$ cat config.mk
export PLATFORM = asap7
export DESIGN_NAME = serial_logic_unit_flat
export DESIGN_NICKNAME = d
export VERILOG_FILES = /design/src/rtl/fp_logic_pkg.sv /design/src/rtl/serial_logic_unit_if.sv /design/src/rtl/logic_bit_slice.sv /design/src/rtl/serial_logic_unit.sv /design/src/flat_wrapper.sv
export SDC_FILE = /design/constraint.sdc
export NUM_CORES = 1
export LEC_CHECK = 0
export ABC_AREA = 1
export BUFFER_PORTS_ARGS = -buffer_cell BUFx2_ASAP7_75t_R
export CAP_MARGIN = 20
export CORE_UTILIZATION = 32
export CORNER = BC
export DETAILED_ROUTE_END_ITERATION = 6
export PLACE_DENSITY = 0.52
export SYNTH_ARGS = -nofsm -noshare
export SYNTH_HDL_FRONTEND = slang
export SYNTH_HIERARCHICAL = 1
export SYNTH_MINIMUM_KEEP_SIZE = 0
export SYNTH_SLANG_ARGS = --single-unit
$ cat constraint.sdc
# times in ps, capacitances in fF
create_clock -name clk -period 190 [get_ports clk]
set_input_delay 9.5 -clock clk [delete_from_list [all_inputs] [get_ports clk]]
set_output_delay 9.5 -clock clk [all_outputs]
set_load 10 [all_outputs]
$ cat src/rtl/fp_logic_pkg.sv
// Shared definitions for the serial bitwise logic unit: opcodes, FSM encoding, default width.
// Latency: n/a (declarations only).
// Backpressure: n/a.
package fp_logic_pkg;

    localparam int WIDTH_DEFAULT = 16;

    localparam logic [1:0] OP_OR  = 2'b00;
    localparam logic [1:0] OP_AND = 2'b01;
    localparam logic [1:0] OP_XOR = 2'b10;
    localparam logic [1:0] OP_NOR = 2'b11;

    typedef enum logic [1:0] {
        IDLE = 2'd0,
        RUN  = 2'd1,
        DONE = 2'd2
    } state_t;

endpackage

$ cat src/rtl/serial_logic_unit_if.sv
// Operand request / result handshake bundle for serial_logic_unit.
// Latency: n/a (wires only).
// Backpressure: in_valid/in_ready on the request side, out_valid/out_ready on the result side.
// Ports: in_valid, in_ready, op, a, b (request); out_valid, out_ready, out (result); busy (status).
// slave = the unit, master = the requester/consumer.
interface serial_logic_unit_if
    import fp_logic_pkg::*;
#(
    parameter int WIDTH = WIDTH_DEFAULT
) ();

    logic             in_valid;
    logic             in_ready;
    logic [1:0]       op;
    logic [WIDTH-1:0] a;
    logic [WIDTH-1:0] b;
    logic             out_valid;
    logic             out_ready;
    logic [WIDTH-1:0] out;
    logic             busy;

    modport slave (
        input  in_valid,
        input  op,
        input  a,
        input  b,
        input  out_ready,
        output in_ready,
        output out_valid,
        output out,
        output busy
    );

    modport master (
        output in_valid,
        output op,
        output a,
        output b,
        output out_ready,
        input  in_ready,
        input  out_valid,
        input  out,
        input  busy
    );

endinterface

$ cat src/rtl/logic_bit_slice.sv
// Applies OR/AND/XOR/NOR to one BITS_PER_CYCLE-wide slice of the operands.
// Latency: combinational.
// Backpressure: none.
// Ports: op (opcode), a_slice/b_slice (operand slices), r_slice (result slice).
module logic_bit_slice
    import fp_logic_pkg::*;
#(
    parameter int BITS_PER_CYCLE = 1
) (
    input  logic [1:0]                op,
    input  logic [BITS_PER_CYCLE-1:0] a_slice,
    input  logic [BITS_PER_CYCLE-1:0] b_slice,
    output logic [BITS_PER_CYCLE-1:0] r_slice
);

    always_comb begin
        r_slice = '0;
        case (op)
            OP_OR:   r_slice = a_slice | b_slice;
            OP_AND:  r_slice = a_slice & b_slice;
            OP_XOR:  r_slice = a_slice ^ b_slice;
            OP_NOR:  r_slice = ~(a_slice | b_slice);
            default: r_slice = '0;
        endcase
    end

endmodule

$ cat src/rtl/serial_logic_unit.sv
// Bit-serial bitwise OR/AND/XOR/NOR on WIDTH-bit raw patterns, BITS_PER_CYCLE bits per clock, LSB first.
// Latency: out_valid rises WIDTH/BITS_PER_CYCLE edges after the accepting edge; one op per N+2 cycles.
// Backpressure: in_ready only in IDLE; result held in DONE until out_ready, indefinitely.
// Ports: clk, rst_n (sync, active-low); bus = serial_logic_unit_if.slave (request, result, busy).
module serial_logic_unit
    import fp_logic_pkg::*;
#(
    parameter int WIDTH          = WIDTH_DEFAULT,
    parameter int BITS_PER_CYCLE = 1
) (
    input  logic               clk,
    input  logic               rst_n,
    serial_logic_unit_if.slave bus
);

    localparam int NSLICE = WIDTH / BITS_PER_CYCLE;
    localparam int CNT_W  = (NSLICE > 1) ? $clog2(NSLICE) : 1;

    generate
        if ((BITS_PER_CYCLE < 1) || (BITS_PER_CYCLE > WIDTH) || (WIDTH % BITS_PER_CYCLE != 0)) begin : g_bad_bpc
            $error("serial_logic_unit: BITS_PER_CYCLE must divide WIDTH");
        end
    endgenerate

    state_t                    state;
    state_t                    state_nxt;
    logic [WIDTH-1:0]          a_sh;
    logic [WIDTH-1:0]          b_sh;
    logic [WIDTH-1:0]          res_sh;
    logic [WIDTH-1:0]          res_nxt;
    logic [WIDTH-1:0]          out_q;
    logic [1:0]                op_q;
    logic [CNT_W-1:0]          cnt;
    logic                      last_slice;
    logic [BITS_PER_CYCLE-1:0] r_slice;

    assign last_slice = (cnt == CNT_W'(NSLICE - 1));

    logic_bit_slice #(
        .BITS_PER_CYCLE (BITS_PER_CYCLE)
    ) u_slice (
        .op      (op_q),
        .a_slice (a_sh[BITS_PER_CYCLE-1:0]),
        .b_slice (b_sh[BITS_PER_CYCLE-1:0]),
        .r_slice (r_slice)
    );

    // New slice enters at the MSB end so that after NSLICE steps slice 0
    // has walked down to bit 0. Written as shifts so BITS_PER_CYCLE == WIDTH works.
    assign res_nxt = (res_sh >> BITS_PER_CYCLE) | (WIDTH'(r_slice) << (WIDTH - BITS_PER_CYCLE));

    // State register
    always_ff @(posedge clk) begin
        if (!rst_n) begin
            state <= IDLE;
        end else begin
            state <= state_nxt;
        end
    end

    // Next-state logic
    always_comb begin
        state_nxt = state;
        case (state)
            IDLE:    if (bus.in_valid)  state_nxt = RUN;
            RUN:     if (last_slice)    state_nxt = DONE;
            DONE:    if (bus.out_ready) state_nxt = IDLE;
            default: state_nxt = IDLE;
        endcase
    end

    // Outputs; in_ready is gated by rst_n so it reads 0 during the reset cycle.
    always_comb begin
        bus.in_ready  = 1'b0;
        bus.out_valid = 1'b0;
        bus.busy      = 1'b0;
        case (state)
            IDLE: bus.in_ready = rst_n;
            RUN:  bus.busy     = 1'b1;
            DONE: begin
                bus.out_valid = 1'b1;
                bus.busy      = 1'b1;
            end
            default: ;
        endcase
    end

    assign bus.out = out_q;

    // Datapath: operand shifters, result shifter, counter, held output.
    // out_q is a separate register so out stays put while the next op shifts.
    always_ff @(posedge clk) begin
        if (!rst_n) begin
            a_sh   <= '0;
            b_sh   <= '0;
            res_sh <= '0;
            out_q  <= '0;
            op_q   <= OP_OR;
            cnt    <= '0;
        end else begin
            case (state)
                IDLE: begin
                    if (bus.in_valid) begin
                        a_sh   <= bus.a;
                        b_sh   <= bus.b;
                        op_q   <= bus.op;
                        res_sh <= '0;
                        cnt    <= '0;
                    end
                end
                RUN: begin
                    a_sh   <= a_sh >> BITS_PER_CYCLE;
                    b_sh   <= b_sh >> BITS_PER_CYCLE;
                    res_sh <= res_nxt;
                    cnt    <= cnt + CNT_W'(1);
                    if (last_slice) begin
                        out_q <= res_nxt;
                    end
                end
                default: ;
            endcase
        end
    end

endmodule

$ cat src/flat_wrapper.sv
// flat-port wrapper written by rule: the top's interface ports become plain ports
module serial_logic_unit_flat import fp_logic_pkg::*;
#(
    parameter int WIDTH          = WIDTH_DEFAULT,
    parameter int BITS_PER_CYCLE = 1
)
  (clk, rst_n, bus_in_valid, bus_op, bus_a, bus_b, bus_out_ready, bus_in_ready, bus_out_valid, bus_out, bus_busy);
  serial_logic_unit_if #(.WIDTH(WIDTH)) bus_i ();
  input  logic clk;
  input  logic rst_n;
  input wire logic [$bits(bus_i.in_valid)-1:0] bus_in_valid;
  input wire logic [$bits(bus_i.op)-1:0] bus_op;
  input wire logic [$bits(bus_i.a)-1:0] bus_a;
  input wire logic [$bits(bus_i.b)-1:0] bus_b;
  input wire logic [$bits(bus_i.out_ready)-1:0] bus_out_ready;
  output wire logic [$bits(bus_i.in_ready)-1:0] bus_in_ready;
  output wire logic [$bits(bus_i.out_valid)-1:0] bus_out_valid;
  output wire logic [$bits(bus_i.out)-1:0] bus_out;
  output wire logic [$bits(bus_i.busy)-1:0] bus_busy;
  assign bus_i.in_valid = bus_in_valid;
  assign bus_i.op = bus_op;
  assign bus_i.a = bus_a;
  assign bus_i.b = bus_b;
  assign bus_i.out_ready = bus_out_ready;
  assign bus_in_ready = bus_i.in_ready;
  assign bus_out_valid = bus_i.out_valid;
  assign bus_out = bus_i.out;
  assign bus_busy = bus_i.busy;
  serial_logic_unit #(.WIDTH(WIDTH), .BITS_PER_CYCLE(BITS_PER_CYCLE)) u_core (.clk(clk), .rst_n(rst_n), .bus(bus_i));
endmodule
==> impl_metrics.json <==
{
  "yosys.area.top_type_share_pct": 38.5,
  "cts_buffers": 9,
  "drt_wl_total_mm": 1.03,
  "cts_max_path_buffers": 2,
  "clk_latency_ps": 47,
  "rsz0062_at_grt": "no",
  "synthCells": 442,
  "timing.final.crit_share_pct": 94.8,
  "end_kind": "output port",
  "synth_fp_nets": 480,
  "port_buffers": 56,
  "finalNetCount": 608,
  "timing.hold.ws_ps": 3.66,
  "synth_cell_types": 20,
  "postRouteAntennaNets": 0,
  "dr.max_layer_used": "M5",
  "grt_max_degree": 36,
  "slowest_stage": "DFFHQNx2",
  "cap_violations": 0,
  "holdPathEnd": "u_core/a_sh[15]",
  "drive_gt1_share_pct": 43.4,
  "wl_m3_um": 512,
  "slew_violations": 0,
  "tns_ps": 0,
  "ys_ff_latch": 71,
  "critPathMaxFanout": 16,
  "layout_min_cycle_time_ps": 180,
  "die-height_um": 15.0,
  "max_stage_delay_ps": 45,
  "io_pins": 57,
  "drc": 0,
  "arrival_ps": 171,
  "ys_seq_area_share_pct": 38.5,
  "fmax_ghz": 5.55,
  "synth_area_um2": 53.7,
  "via_count": 3893,
  "start_kind": "register",
  "n_fill_cell": 847,
  "status": "finished clean",
  "clock_sinks": 71,
  "htreeDepth": 3,
  "synthTopCellsByArea": "DFFHQNx1, AOI21x1, OA21x2",
  "min_path_type": "in -> reg",
  "syn2layout_area_growth_pct": 25.3,
  "wl_per_cell_um": 1.54,
  "syn-mean-instance-area_um2": 0.122,
  "hpwl_um": 691,
  "hold_viol_final": 0,
  "grt_use_total_pct": 5.88,
  "die_x_um": 15.0,
  "fin_skew_ps": 2.62,
  "clk_pin_slew_ps": 16,
  "root_buffer": "BUFx4",
  "cp_common_cell": "BUFx6f",
  "synth.largest_area_cell": "DFFHQNx1",
  "finalWorstSetupSlack_ps": 9.90,
  "gp_congestion": 0.524,
  "slew_headroom_pct": 77.1,
  "critical_path_class": "reg -> out",
  "vias_per_cell": 5.83,
  "grt_overflow": 0,
  "tightest_slew_ps": 73.4,
  "ff_latch_area_um2": 20.7,
  "grt_pass1_vias": 3923,
  "rr_endpoint": "u_core/a_sh[4]",
  "r2r_start": "u_core/state[0]",
  "reg2reg_depth": 6,
  "drtIter0Drc": 58,
  "instances_no_fill": 668,
  "holdPathStages": 5,
  "utilization_pct": 41.1,
  "vdd_drop_max_v": 0.00467,
  "core_area_um2": 164,
  "initial_core_util_pct": 32.8,
  "die_area_um2": 224,
  "setup_viol": 0,
  "diodes": 0,
  "ys_warn_count": 34,
  "grt_pass1_wl_mm": 1.71,
  "rrSetupSlack_ps": 10,
  "static-leakage-power_uw": 0.0397,
  "rows": 47,
  "placed_cells": 576,
  "wl_m4_um": 70,
  "crit_path_cell_trace": "BUFx3 > BUFx6f > AND3x1 > BUFx6f",
  "drt-m2-wl_um": 402,
  "power.density_mw_per_mm2": 18700,
  "cts_tree": "built",
  "pre_cts_ws_ps": 4.17,
  "drtPass1Iterations": 2,
  "min_from": "bus_a[15]",
  "crit_required_ps": 181,
  "multi_input_area_um2": 27.1
}
==> how the worst max path moves through the flow <==
stage	to	from	slack (ps)	cells after the start
final	bus_in_ready	u_core/state[1]	10	4
after global routing	bus_busy	u_core/state[0]	2	5
after CTS	bus_busy	u_core/state[1]	0.2	5
after detailed placement	u_core/bus.out[0]	u_core/state[1]	4	6
after global placement	u_core/bus.out[8]	u_core/state[1]	8	6
after floorplan	u_core/bus.out[14]	u_core/cnt[0]	27	6
==> cells in the mapped netlist <==
cell / number
AND2x2: 18
AND3x1: 18
AO21x1: 30
AOI21x1: 82
BUFx2: 29
BUFx3: 1
BUFx6f: 2
DFFHQNx1: 71
INVx1: 74
INVx2: 2
INVx5: 1
NAND2x1: 28
NAND2x2: 1
NAND3x1: 1
NOR2x1: 6
NOR2x2: 5
OA21x2: 53
OAI21x1: 17
OR2x2: 2
XOR2x1: 1
==> critical path: cells and delay by family, from the launching register on <==
family,cells,cell delay (ps)
buffers and inverters,3,54
flip-flops,1,45
AND/OR/NAND/NOR,1,22
==> registers in the layout (all words and copies together) (netlist names) <==
register,flops
u_core/state,2
u_core/cnt,4
u_core/a_sh,16
u_core/op_q,2
u_core/b_sh,16
u_core/bus.out,16
u_core/res_sh,15
==> kinds of logic (layout without fill, tap and decap cells) <==
group                     count (synthesis)  count (layout)  synth area share (%)
AOI/OAI and AO/OA                       182             182                  36.4
xor gates and xnor gates                  1               1                 0.326
buffers and inverters                   109             241                  11.1
DFF                                      71              71                  38.5
and+or+nand+nor                          79              79                  13.6
==> placed cells by master, fill, tap and decap left out <==
master / n
NOR2x2: 5
DFFHQNx1: 69
BUFx6f: 7
OR2x2: 2
NAND2x2: 1
XOR2x1: 1
NOR2x1: 6
AND2x2: 18
DFFHQNx2: 2
INVx5: 1
INVx1: 73
INVx2: 3
BUFx2: 131
BUFx12f: 1
OA21x2: 53
AO21x1: 30
BUFx12: 1
NAND3x1: 1
BUFx4: 9
BUFx4f: 1
NAND2x1: 28
AND3x1: 18
BUFx3: 14
OAI21x1: 17
AOI21x1: 82
==> area by class of cell <==
| type | count | area share, % |
|---|---|---|
| multi-input cells | 262 | 40.2 |
| flip-flops and latches | 71 | 30.8 |
| repair buffers | 149 | 17.5 |
| inverters | 77 | 5.15 |
| well taps | 94 | 4.07 |
| clock buffers | 15 | 2.32 |
==> metal layers <==
metal / GRT usage, % / up-vias
M6: 0 / 0
M3: 12.1 / 143
M5: 2.31 / 0
M4: 2.32 / 37
M2: 11.9 / 2039
M1: - / 1674
M7: 0 / -
==> per-stage QoR <==
step	power [uW]	area, um^2
floorplan	828	53.7
global placement	865	59.7
detailed placement	866	59.7
CTS	1270	67.2
global route	1300	67.4
finish	1260	67.4
==> power breakdown <==
part           internal, uW  switching (uW)  total [uW]
sequential              597            15.5         612
clock                   187             190         377
combinational           126             147         272
total                   910             352        1260
==> what timing repair did <==
item / in CTS / in global routing
setup buffers: 3 / 2
pin swaps: 0 / 1
hold endpoints to repair: 36 / 0
hold buffers: 73 / 0
gates resized for setup: 9 / 4
setup endpoints to repair: 3 / 2
(Power assumes the default switching activity.)
